$ cat config.mk
export PLATFORM = ihp-sg13g2
export DESIGN_NAME = nested_int_ctrl
export DESIGN_NICKNAME = d
export VERILOG_FILES = /design/src/rtl/nested_int_ctrl.sv
export SDC_FILE = /design/constraint.sdc
export NUM_CORES = 1
export LEC_CHECK = 0
export ABC_CLOCK_PERIOD_IN_PS = 2100
export BUFFER_PORTS_ARGS = -buffer_cell sg13g2_buf_2
export CAP_MARGIN = 30
export CORE_MARGIN = 18
export CORE_UTILIZATION = 35
export DETAILED_ROUTE_END_ITERATION = 7
export PLACE_DENSITY = 0.67
export SYNTH_ARGS = -nofsm -noshare
export SYNTH_HDL_FRONTEND = slang
export SYNTH_SLANG_ARGS = --single-unit
export TNS_END_PERCENT = 20
$ cat constraint.sdc
create_clock -name clk -period 2.1 [get_ports clk]
set_input_delay 0.105 -clock clk [delete_from_list [all_inputs] [get_ports clk]]
set_output_delay 0.105 -clock clk [all_outputs]
set_load 0.02 [all_outputs]
$ cat src/rtl/nested_int_ctrl.sv
// Nested interrupt controller: edge-detected pending latch, fixed-priority arbitration
// (higher index wins), req/ack handshake to the pipeline and an in-service nesting stack.
module nested_int_ctrl #(
  parameter int                N_CH        = 3,
  parameter int                ADDR_W      = 32,
  parameter logic [ADDR_W-1:0] VEC_BASE    = 'h0000_1000,
  parameter logic [ADDR_W-1:0] VEC_STRIDE  = 'h0000_0010,
  parameter bit                PREEMPT_REQ = 1'b1,
  localparam int               ID_W        = $clog2(N_CH),
  localparam int               DEPTH_W     = $clog2(N_CH + 1)
) (
  input  logic               clk,
  input  logic               rst,
  input  logic [N_CH-1:0]    irq_in,
  input  logic [N_CH-1:0]    irq_mask,
  input  logic               global_en,
  input  logic               hold,
  input  logic               int_ack,
  input  logic               eret,
  output logic               int_req,
  output logic [ID_W-1:0]    int_id,
  output logic [ADDR_W-1:0]  int_vec,
  output logic [N_CH-1:0]    pending,
  output logic [N_CH-1:0]    in_service,
  output logic [DEPTH_W-1:0] nest_depth
);

  typedef enum logic {S_IDLE, S_REQ} state_t;

  state_t              state;
  logic [N_CH-1:0]     irq_prev;
  logic [N_CH-1:0]     eligible;
  logic [N_CH-1:0]     top_mask;
  logic [N_CH-1:0]     ack_mask;
  logic [ID_W-1:0]     winner;
  logic                any_eligible;
  logic                ack;
  logic [DEPTH_W-1:0]  depth;

  // Only channels strictly above the highest in-service channel may nest.
  always_comb begin
    // NOTE: every combinational output gets a default first so no path can infer a latch.
    eligible     = '0;
    top_mask     = '0;
    winner       = '0;
    any_eligible = 1'b0;
    depth        = '0;
    for (int i = 0; i < N_CH; i++) begin
      if ((in_service >> i) == '0) eligible[i] = pending[i] & irq_mask[i];
      if (eligible[i]) begin
        winner       = ID_W'(i);
        any_eligible = 1'b1;
      end
      if (in_service[i]) top_mask = N_CH'(1) << i;
      depth = depth + DEPTH_W'(in_service[i]);
    end
  end

  assign ack        = (state == S_REQ) & int_ack;
  assign ack_mask   = ack ? (N_CH'(1) << int_id) : '0;
  assign int_req    = (state == S_REQ);
  assign int_vec    = VEC_BASE + ADDR_W'(int_id) * VEC_STRIDE;
  assign nest_depth = depth;

  always_ff @(posedge clk) begin
    // NOTE: sequential state uses non-blocking assignments so every flop samples pre-edge values.
    if (rst) begin
      state      <= S_IDLE;
      int_id     <= '0;
      irq_prev   <= '0;
      pending    <= '0;
      in_service <= '0;
    end else begin
      irq_prev   <= irq_in;
      // A fresh edge beats the ack clear, so an event arriving during acknowledgement survives.
      pending    <= (pending & ~ack_mask) | (irq_in & ~irq_prev);
      in_service <= (in_service & ~(eret ? top_mask : '0)) | ack_mask;
      case (state)
        S_IDLE: begin
          if (global_en && !hold && any_eligible) begin
            state  <= S_REQ;
            int_id <= winner;
          end
        end
        S_REQ: begin
          if (int_ack) state <= S_IDLE;
          else if (PREEMPT_REQ && any_eligible && (winner > int_id)) int_id <= winner;
        end
        default: state <= S_IDLE;
      endcase
    end
  end

endmodule

==> run summary, run 1 <==
The flow ran to the end, and the final reports show no timing, DRC or antenna violations. 0 antenna diodes ended up in the layout. The die outline height came out at 98.1 um. The maximum level of the CTS H-tree came out at 1. The tools report the start point of the critical path as in_service[0]$_SDFF_PP0_. The number of design-rule violations left by the first detailed-router iteration is 69, and the post-synth design cell area is 1350 sq um. On the final layout, the worst hold slack is 0.0854 ns. The post-route fraction of the period consumed by the critical path was 48.7%.

For this configuration, the core starts out at a cell density of 36.3%. The length of the first detailed-routing pass in iterations is 4. The largest area contributor in the synthesized netlist was dfrbpq_1. Count of distinct cell types in the synthesized netlist: 24.

The worst-path maximum fanout is 6. For the worst setup path, the data arrival time is 1.09 ns. The number of antenna violations at the first check in global routing is 0. The most frequently used flop master after synthesis was dfrbpq_1. The via count of the first global-routing pass came out at 598. After detailed routing, the number of remaining DRC violations is 0. Worst reg2reg path startpoint: in_service[0]$_SDFF_PP0_.

Max-cap violations in this run came to 0. Clock tree synthesis inserted a total of 3 buffers. After detailed routing, the number of vias per cell comes to 4.36. STA classifies the critical path endpoint as a register. The root buffer cell chosen for the clock tree is buf_2.

The logs give 584 for the total number of vias and 3.28 mV for the maximum ir drop on the vdd rail. Dividing the synthesized area by the synthesized cell count gives 13.6 sq um. The design draws 0.457 mW.

The tools report the terminating pin of the worst hold path as irq_prev[0]$_SDFF_PP0_. Row count: 16. No sink is reached through more buffers than the 2 on the longest clock path. The ratio of cells with drive above 1 in the final layout was 23.1%.

Static timing analysis puts the maximum clock frequency at 978 MHz. Headroom to the max-slew limit came out at 92.6%. Multiplexer cells account for 2.69% of the synthesized area. Pin placement for this block handled 55 I/O pins. The first-pass GRT wire length was 4.30 mm; the number of nets in the layout was 148.

The warning count from the yosys run is 1, and the count of state elements after synthesis is 12. The tools report the count of final setup violators as 0. The post-detailed-route wirelength per cell is 21.4 um, and the Metal3 wirelength from detailed routing is 1.17 mm. Counting I/O delays and the setup requirement, the final critical path takes 1.02 ns. The flow inserted 0 tap cells.

Entering global routing, the biggest net connects 9 pins. From left edge to right edge, the die measures 98.1 um. Setup repair after global routing left no endpoint under its margin. Post-CTS timing repair inserted 0 buffers for setup. The worst setup path is launched from a register.

The worst-case register-to-register setup slack was 1.08 ns; the compound-cell area share of the yosys netlist was 10.2%. Summed over all cells, the static leakage comes to 133 nW. Basic-gate share of the synthesized area counting and, or, nand and nor cells: 17.5%. The startpoint of the worst hold path was irq_in[0]. The finished cells cover 1640 sq um. The share of synthesized area in the top cell type comes to 43.6%. Port buffering added 24 buffers.

The tree built by TritonCTS fans out to 12 sinks. The hold buffer count at CTS was 0; the register area share after synthesis was 43.6%. For the die footprint, the log shows 9620 sq um. In the post-synthesis netlist, the cell with the most instances is buf_1. TritonCTS built the clock tree. The end of the worst register-to-register path is int_id[1]$_SDFFE_PP0P_. Total count of hold-check failures in the final report: 0. Detailed placement ended at an HPWL of 2.50 mm. The run gives 1.68 mm as the wire length the detailed router placed on Metal2. The worst register-to-register path has a depth of 4. Critical path class: reg2reg. Summed over all layers, the routed wires come to 2.87 mm.

The kind of path behind the tightest hold check was in2reg. After clock tree synthesis, the clock-pin slew on the worst setup and hold paths is 0.07 ns. For the residual overflow from global routing, the log shows 0.

The tools report the placer's final routability congestion estimate as 0.526. For the post-detailed-route count of antenna-violating nets, the log shows 0. At the pin with the least slew margin, the transition time is 0.187 ns. The tools report the clock skew after layout as 0.00435 ns. The Metal4 layer wire length in the routed design is 15 um, and the post-cts repair resize count is 0.

The core region is 3720 sq um. The commonest cells after synthesis are buf_1, dfrbpq_1, inv_1, nor2_1, a22oi_1. The cell depth of the worst min-delay path was 2; the xor and xnor area share after synthesis was 2.15%. The max-fanout violation count came out at 0. After detailed routing, no signal wire sits above Metal4. For the count of pins over their slew limit, the log shows 0. The main combinational cell family by area after synthesis was buffers and inverters. The run gives 2.16 ns as the required time at the endpoint of the critical path. Ranked by total cell area, the synthesized netlist is headed by dfrbpq_1, buf_1, a22oi_1. The run gives 0.17 ns as the source-to-sink clock delay at the later pin of the worst-skew pair.

For the final sum of negative setup slack, the log shows 0 ns. Summing all placed instances gives a cell area of 1610 sq um. Global routing used 4.29% of the available tracks. Dividing total power by cell area gives a power density of 279 nW/um^2. Relative to the synthesized area, the layout overhead comes to 21.2%. After technology mapping, the gate count stands at 99.
## cell families (layout without fill, tap and decap cells)
| kind of cell | count (synthesis) | after routing |
|---|---|---|
| xor+xnor | 2 | 2 |
| flops | 12 | 12 |
| buf+inv | 42 | 37 |
| other cells | 2 | 42 |
| compound gates | 13 | 13 |
| mux | 2 | 2 |
| simple gates | 26 | 26 |
## through the flow
stage                     cells  setup slack, ns  util, %
after floorplan             139             1.14        -
after global placement      131             1.11     43.3
after detailed placement    131             1.09     43.3
after CTS                   134             1.07     44.0
after global routing        134            0.992     44.0
final                       134             1.08     44.0
## where the power goes
part,switching (mW),total [mW],internal [mW]
sequential,0.00429,0.320,0.316
combinational,0.0440,0.0621,0.0181
clock,0.0458,0.0746,0.0286
## cell type report
| type | count | area [sq um] |
|---|---|---|
| multi-input cells | 43 | 439 |
| inverters | 8 | 45.4 |
| repair buffers | 26 | 232 |
| fillers | 249 | 2080 |
| flip-flops and latches | 12 | 588 |
| clock buffers | 3 | 27.2 |
| tie cells | 42 | 305 |
## layer usage
metal | vias to the layer above | GRT usage (%)
Metal5 | - | 0
Metal1 | 329 | -
Metal3 | 7 | 5.92
Metal4 | 0 | 0
Metal2 | 248 | 12.1
## worst max-delay path by stage
stage	end	slack, ns	cells after the start
detailed placement	int_id[1]$_SDFFE_PP0P_	1.09	4
global placement	int_id[1]$_SDFFE_PP0P_	1.11	4
CTS	int_id[1]$_SDFFE_PP0P_	1.07	4
finish	int_id[1]$_SDFFE_PP0P_	1.08	4
global route	nest_depth[0]	0.99	4
floorplan	int_id[0]$_SDFFE_PP0P_	1.14	4
## worst max-delay path: stages, from the launching register on
cell      delay (ns)
dfrbpq_1        0.24
nand3b_1        0.12
a221oi_1        0.20
nor2b_2         0.18
mux2_1          0.17
## layout by cell type (no fill, tap or decap), drive strengths merged
cell    instances
a221oi          1
tielo          29
dfrbpq         12
a21oi           5
nor4            2
nor3            3
nand4           1
nand3b          2
nor2            7
o21ai           2
xnor2           2
inv             8
nand2           4
tiehi          13
nor2b           5
nand2b          2
a22oi           5
buf            29
mux2            2
## flip-flops by register name (all words and copies together) (netlist names)
signal,count
int_req,1
pending,3
in_service,3
irq_prev,3
int_id,2
No activity file was read; power rests on OpenSTA's default activity.
==> run 2: changes to the inputs <==
--- a/config.mk
+++ b/config.mk
@@ -5,7 +5,7 @@
 export SDC_FILE = /design/constraint.sdc
 export NUM_CORES = 1
 export LEC_CHECK = 0
-export ABC_CLOCK_PERIOD_IN_PS = 2100
+export ABC_CLOCK_PERIOD_IN_PS = 1000
 export BUFFER_PORTS_ARGS = -buffer_cell sg13g2_buf_2
 export CAP_MARGIN = 30
 export CORE_MARGIN = 18
==> constraint.sdc (replaced) <==
create_clock -name clk -period 1 [get_ports clk]
set_input_delay 0.05 -clock clk [delete_from_list [all_inputs] [get_ports clk]]
set_output_delay 0.05 -clock clk [all_outputs]
set_load 0.02 [all_outputs]
==> run 2 against run 1 <==
  * Global-route usage about the same
  * Hold slack lost 0.046 ns
  * First-iteration DRC count decreased by 38%
  * Sequential power increased by 110%
  * Wire length increased by 2.7%
  * Largest power group unchanged
  * Clock skew down 0.0022 ns
  * Clock-buffer cell count unchanged
  * Highest routed layer unchanged
==> run summary, run 2 (synthesized netlist as in run 1, its figures left out) <==
The residual overflow from global routing was 0 (unchanged); the share of total power consumed by net switching was 20.3% (-0.34 points). The tools report the count of pins over their slew limit as 0 (unchanged). The post-detailed-route wirelength per cell works out to 21.3 um (-0.32%). The ratio of cells with drive above 1 in the final layout works out to 26.1% (+3.0 points).

Signal routing reaches up to Metal4. The logs give 1.19 mm (+1.8%) for the Metal3 wirelength from detailed routing and 2.94 mm (+2.7%) for the routed wire length. The maximum ir drop on the vdd rail is 5.82 mV (+77%), and the maximum buffer depth of the clock tree is 2 (unchanged). Count of final setup violators: 0 (unchanged).

TritonCTS built the clock tree. The proportion of power drawn by flip-flops and latches is 70.1% (about the same). Fraction of power consumed by combinational cells: 14.1% (+0.5 points).

The post-route worst hold slack is 0.0391 ns (-0.0463 ns), and the minimum period implied by the final worst setup slack is 0.955 ns (-0.0679 ns). The startpoint kind of the worst setup timing path was a register. The I/O pin total is 55 (unchanged), and the total number of vias is 597 (+2.2%). The die footprint is 9620 sq um (unchanged). The path with the worst hold slack has its endpoint at irq_prev[0]$_SDFF_PP0_.

The post-route fraction of the period consumed by the critical path works out to 95.5% (+47 points). The cell depth of the worst min-delay path was 2 (unchanged). The power density over the cells is 571 nW/um^2 (+100%). The via density per instance works out to 4.33 (-0.74%). Standard cell area after detailed placement: 1630 sq um (+1.4%).

In the layout the commonest cells are tielo, buf_2, tiehi, dfrbpq_1. The logs give 50 um (+230%) for the Metal4 layer wire length in the routed design and 4.28% (-0.011 points) for the all-layer global routing usage. The clock-pin slew reported for the worst setup and hold paths after clock tree synthesis is 0.07 ns (about the same).

For the switching power, the log shows 0.195 mW (+110%). In this run the most critical hold path is launched from irq_in[0]. The clock skew after layout came out at 0.00214 ns (-0.00222 ns). The critical path class is reg2reg. The logs give 0.16 ns (about the same) for the source-to-sink clock delay at the later pin of the worst-skew pair and 2.52 mm (+0.78%) for the final HPWL from detailed placement. The run gives 1680 sq um (+2.9%) as the design area. For the number of clock sinks seen by CTS, the log shows 12 (unchanged).

The endpoint identified for the worst register-to-register timing path is int_id[0]$_SDFFE_PP0P_. The run gives 1050 MHz (+7.1%) as the timing-limited maximum frequency. For the leakage power of the design, the log shows 130 nW (-2.3%). The count of maximum capacitance violations was 0 (unchanged). The startpoint identified for the worst register-to-register timing path is in_service[1]$_SDFF_PP0_. For the normalized max-slew margin, the log shows 92.8% (+0.28 points). The final setup slack of the worst path was 0.0455 ns (-1.03 ns); the die width was 98.1 um (unchanged). The worst-path maximum fanout came out at 3 (-3). The logs give 0 (unchanged) for the total count of hold-check failures in the final report and 134 (+2.3%) for the number of cells in the design after placement.

The row count was 16 (unchanged). The effective utilization at floorplan is 36.3% (unchanged), and the number of buffers created by CTS is 3 (unchanged). The run gives 0 (unchanged) as the number of antenna violations at the first check in global routing. The most common library cell in the layout ignoring fill and taps is tielo. The run gives 0 (unchanged) as the max-fanout violation count.

The run gives 7 (-2) as the largest net degree at the start of global routing. The placer's final routability congestion estimate came out at 0.526 (unchanged). The flow ran to the end, and the final reports show no timing, DRC or antenna violations.

The number of design rule violations left after detail routing was 0 (unchanged). The diode insertion count for antenna repair came out at 0 (unchanged). The tools report the setup slack at placement as 0.0615 ns (-1.02 ns). The largest registers in the layout are in_service: 3 flops, irq_prev: 3 flops, pending: 3 flops. The maximum level of the CTS H-tree is 1 (unchanged). The logic depth of the worst register-to-register path works out to 5 (+1).

The tools report the length of the first detailed-routing pass in iterations as 4 (unchanged). The critical path starts at in_service[1]$_SDFF_PP0_. The run gives 0 ns (unchanged) as the final sum of negative setup slack. The number of design-rule violations left by the first detailed-router iteration was 43 (-38%).

Via count of the first global-routing pass: 607 (+1.5%). Slew at the pin closest to its max-slew limit: 0.180 ns (-0.00703 ns). The logs give 0.766 mW (+110%) for the cell-internal power and 138 (+3.0%) for the final cell count without fillers.

The worst-case register-to-register setup slack is 0.05 ns (-1.03 ns), and the count of inserted tapcells is 0 (unchanged). The area growth from synthesis to layout is 24.7%. The clock group share of total power was 15.9% (-0.4 points).

The number of nets in the layout is 152 (+2.7%). The data arrival time of the critical path came out at 1.01 ns (-0.08 ns). The tools report the post-detailed-route count of antenna-violating nets as 0 (unchanged). The die outline height came out at 98.1 um (unchanged). The tightest min-delay check is of the in2reg type.

Core region area: 3720 sq um (unchanged). The first-pass GRT wire length was 4.33 mm (+0.67%); the wire length the detailed router placed on Metal2 was 1.70 mm (+1.1%). The type of element capturing the critical path was a register. The tools report the required time at the endpoint of the critical path as 1.06 ns (-1.10 ns). The root buffer cell chosen for the clock tree is buf_2. The count of input and output buffers is 24 (unchanged).
-- run 2: cell count changes in the layout (fill, tap and decap cells not counted), sizes merged --
cell / before / now
buf: 29 / 33
-- run 2: cell type report --
cell class / instances / area [sq um]
fill: 246 / 2030
sequential: 12 / 593
multi-input combinational: 43 / 450
tie: 42 / 305
timing repair buffer: 30 / 263
inverter: 8 / 45.4
clock buffer: 3 / 27.2
-- run 2: what timing repair did --
action                     4_1_cts  5_1_grt
setup endpoints to repair        0        3
hold buffers                     0        0
resized for setup                0        5
setup buffers                    0        1
-- run 2: metal layers --
| metal | track usage, % | vias up |
|---|---|---|
| Metal1 | - | 336 |
| Metal2 | 11.6 | 248 |
| Metal3 | 6.27 | 13 |
| Metal4 | 0 | 0 |
| Metal5 | 0 | - |
-- run 2: power groups by stage --
stage / logic, mW / clock network, mW / registers (mW)
finish: 0.135 / 0.152 / 0.673
floorplan: 0.107 / 0 / 0.688
global route: 0.150 / 0.178 / 0.673
detailed placement: 0.126 / 0 / 0.683
CTS: 0.126 / 0.161 / 0.670
global placement: 0.124 / 0 / 0.682
-- run 2: through the flow --
step                      util [%]  power [mW]
after floorplan                  -       0.795
after global placement        43.9       0.807
after detailed placement      43.9       0.809
after CTS                     44.6       0.957
after global routing          45.3        1.00
final                         45.3       0.961
-- run 2: worst max-delay path by stage --
stage | to | slack, ns | cells after the start
finish | int_id[0]$_SDFFE_PP0P_ | 0.05 | 5
global route | int_id[0]$_SDFFE_PP0P_ | -0.004 | 4
CTS | nest_depth[0] | 0.03 | 4
detailed placement | int_id[0]$_SDFFE_PP0P_ | 0.06 | 4
global placement | int_id[1]$_SDFFE_PP0P_ | 0.09 | 4
floorplan | int_id[0]$_SDFFE_PP0P_ | 0.04 | 4
-- run 2: critical path, stage by stage (launching register included) --
cell	delay [ns]
dfrbpq_1	0.21
nand3b_1	0.15
o21ai_1	0.16
a21oi_2	0.09
nor2b_2	0.08
mux2_1	0.16
==> run 3: changes to the inputs <==
--- a/config.mk
+++ b/config.mk
@@ -12,6 +12,7 @@
 export CORE_UTILIZATION = 35
 export DETAILED_ROUTE_END_ITERATION = 7
 export PLACE_DENSITY = 0.67
+export REMOVE_ABC_BUFFERS = 1
 export SYNTH_ARGS = -nofsm -noshare
 export SYNTH_HDL_FRONTEND = slang
 export SYNTH_SLANG_ARGS = --single-unit
==> run 3 against run 2 <==
  * Combinational power about the same
  * Die area stayed put
  * Final area shrank 1.6%
  * First-iteration DRC count is 47% lower
  * Sequential share of layout area grew 0.47 points
  * Critical path depth down 1
==> run summary, run 3 (synthesized netlist as in run 1, its figures left out) <==
Leakage power of the design: 132 nW (+1.5%). The max-fanout violation count was 0 (unchanged). The Metal3 global-route usage is 6.19% (-0.077 points).

Number of filler instances in the final layout: 244 (-0.81%). The most crowded layer after global routing is Metal2. The largest registers in the layout are in_service: 3 flops, irq_prev: 3 flops, pending: 3 flops.

The number of design rule violations left after detail routing was 0 (unchanged); the number of clock sinks seen by CTS was 12 (unchanged). The number of antenna violations at the first check in global routing is 0 (unchanged). The maximum level of the CTS H-tree came out at 1 (unchanged).

The core region area is 3720 sq um (unchanged), and the post-detailed-route wirelength per cell is 21.5 um (+0.99%). The logic depth of the worst register-to-register path came out at 4 (-1). The logs give 133 (-0.75%) for the number of cells in the design after placement and 0.17 ns (about the same) for the source-to-sink clock delay at the later pin of the worst-skew pair. The post-route fraction of the period consumed by the critical path works out to 93.6% (-1.9 points). The run gives 0 (unchanged) as the count of final setup violators. The critical path in this run is classified as reg2reg. The tools report the largest net degree at the start of global routing as 9 (+2). The run finished with clean final reports. For the via count of the first global-routing pass, the log shows 662 (+9.1%). The setup slack at placement was 0.0385 ns (-0.0231 ns); the count of inserted tapcells was 0 (unchanged). For the utilization of the core after routing, the log shows 44.6% (-0.73 points). The via density per instance was 4.33 (+0.11%).

The logs give 4 (unchanged) for the length of the first detailed-routing pass in iterations and 0 (unchanged) for the count of pins over their slew limit. The worst-path maximum fanout was 4 (+1); the total number of vias was 589 (-1.3%). The run gives 11.4% (-0.10 points) as the routing usage on Metal2. The final HPWL from detailed placement is 2.57 mm (+1.9%). Total power draw: 0.964 mW (+0.31%). The run gives 0 (unchanged) as the post-cts repair resize count.

The tools report the buffer count from post-CTS setup fixing as 0 (unchanged). The run gives 92.7% (-0.10 points) as the normalized max-slew margin. The run gives 1.00 ns (about the same) as the data arrival time of the critical path. The die outline height was 98.1 um (unchanged); the count of input and output buffers was 24 (unchanged). The routing usage on Metal4 is 0% (unchanged). For the I/O pin total, the log shows 55 (unchanged). The end of the worst register-to-register path is int_id[1]$_SDFFE_PP0P_.

The number of design-rule violations left by the first detailed-router iteration is 23 (-47%), and the clock skew after layout is 0.00329 ns (+0.00116 ns). The minimum period implied by the final worst setup slack is 0.936 ns (-0.0189 ns). The maximum ir drop on the vdd rail came out at 7.12 mV (+22%). In the layout the commonest cells are tielo, buf_2, tiehi, dfrbpq_1.

The number of buffers created by CTS is 3 (unchanged), and the die width is 98.1 um (unchanged). The residual overflow from global routing is 0 (unchanged). The run gives 0.507 (-3.6%) as the placer's final routability congestion estimate.

The row count was 16 (unchanged). The run gives 2.93 mm (-0.48%) as the routed wire length. Cell chosen for the clock root: buf_2.

The start point of the critical path is pending[2]$_SDFF_PP0_. The library cell used most frequently in the layout, excluding fill and tap cells, is tielo. The worst setup path is captured at a register. Kind of path behind the tightest hold check: in2reg. The timing-limited maximum frequency came out at 1070 MHz (+2.0%).

The run gives 4.23% (-0.045 points) as the all-layer global routing usage. The power density over the cells was 582 nW/um^2 (+2.0%). The run gives 0.06 ns (+0.02 ns) as the worst-case register-to-register setup slack. For the die footprint, the log shows 9620 sq um (unchanged). The clock-pin slew reported for the worst setup and hold paths after clock tree synthesis came out at 0.07 ns (about the same).

The startpoint kind of the worst setup timing path is a register. The total count of hold-check failures in the final report is 0 (unchanged). Following the worst setup path forward leads to its endpoint at int_id[1]$_SDFFE_PP0P_.

The ratio of cells with drive above 1 in the final layout works out to 25.0% (-1.1 points). The run gives 0 (unchanged) as the post-detailed-route count of antenna-violating nets. Setup repair after global routing could not meet its margin everywhere.

The maximum buffer depth of the clock tree is 2 (unchanged). TritonCTS built the clock tree. The final sum of negative setup slack was 0 ns (unchanged); the final cell count without fillers was 136 (-1.4%). The logs give 0.0644 ns (+0.0189 ns) for the final setup slack of the worst path and 0 (unchanged) for the count of maximum capacitance violations.

The required time at the endpoint of the critical path was 1.06 ns (about the same); the slew at the pin closest to its max-slew limit was 0.182 ns (+0.00257 ns). From synthesis to final layout, the design area changed by 22.7%. The logs give 36.3% (unchanged) for the effective utilization at floorplan and 4.36 mm (+0.83%) for the first-pass GRT wire length. The hold buffer count at CTS came out at 0 (unchanged).

The diode insertion count for antenna repair was 0 (unchanged). In this run the critical register-to-register path is launched from pending[2]$_SDFF_PP0_. The number of nets in the layout came out at 150 (-1.3%).
## run 3: stage by stage
step | hold WS, ns | instance area (sq um)
4_1_cts | 0.0279 | 1650
3_5_place_dp | 0.217 | 1620
2_1_floorplan | 0.103 | 1380
6_report | 0.0311 | 1660
5_1_grt | 0.0200 | 1660
3_3_place_gp | 0.214 | 1620
## run 3: worst min path at each step
stage / startpoint / to / slack (ns) / cells after the start
detailed placement: irq_in[2] / irq_prev[2]$_SDFF_PP0_ / 0.22 / 2
global route: irq_in[0] / irq_prev[0]$_SDFF_PP0_ / 0.02 / 2
floorplan: rst / in_service[0]$_SDFF_PP0_ / 0.10 / 1
CTS: irq_in[1] / irq_prev[1]$_SDFF_PP0_ / 0.03 / 2
global placement: irq_in[0] / irq_prev[0]$_SDFF_PP0_ / 0.21 / 2
finish: irq_in[1] / irq_prev[1]$_SDFF_PP0_ / 0.03 / 2
## run 3: final cells by class
class / instances / area, sq um / share of cell area [%]
Inverter: 8 / 45.4 / 2.74
Clock buffer: 3 / 27.2 / 1.64
Tie cell: 42 / 305 / 18.4
Multi-Input combinational cell: 43 / 439 / 26.5
Sequential cell: 12 / 591 / 35.7
Timing Repair Buffer: 28 / 249 / 15.0
## run 3: per-layer routing
layer / share of wire [%] / wire length (um)
Metal3: 44 / 1280
Metal5: 0 / 0
Metal2: 55 / 1610
Metal4: 1.4 / 42
## run 3: report_power, final
part           internal (mW)  switching, mW  total (mW)
clock network         0.0603         0.0994       0.160
logic                 0.0384         0.0932       0.132
registers              0.664        0.00815       0.672
total                  0.763          0.201       0.964
## run 3: critical path: stages, from the launching register on
cell      delay [ns]
dfrbpq_2        0.22
nand2_2         0.07
a221oi_1        0.20
nor2b_2         0.17
mux2_1          0.17
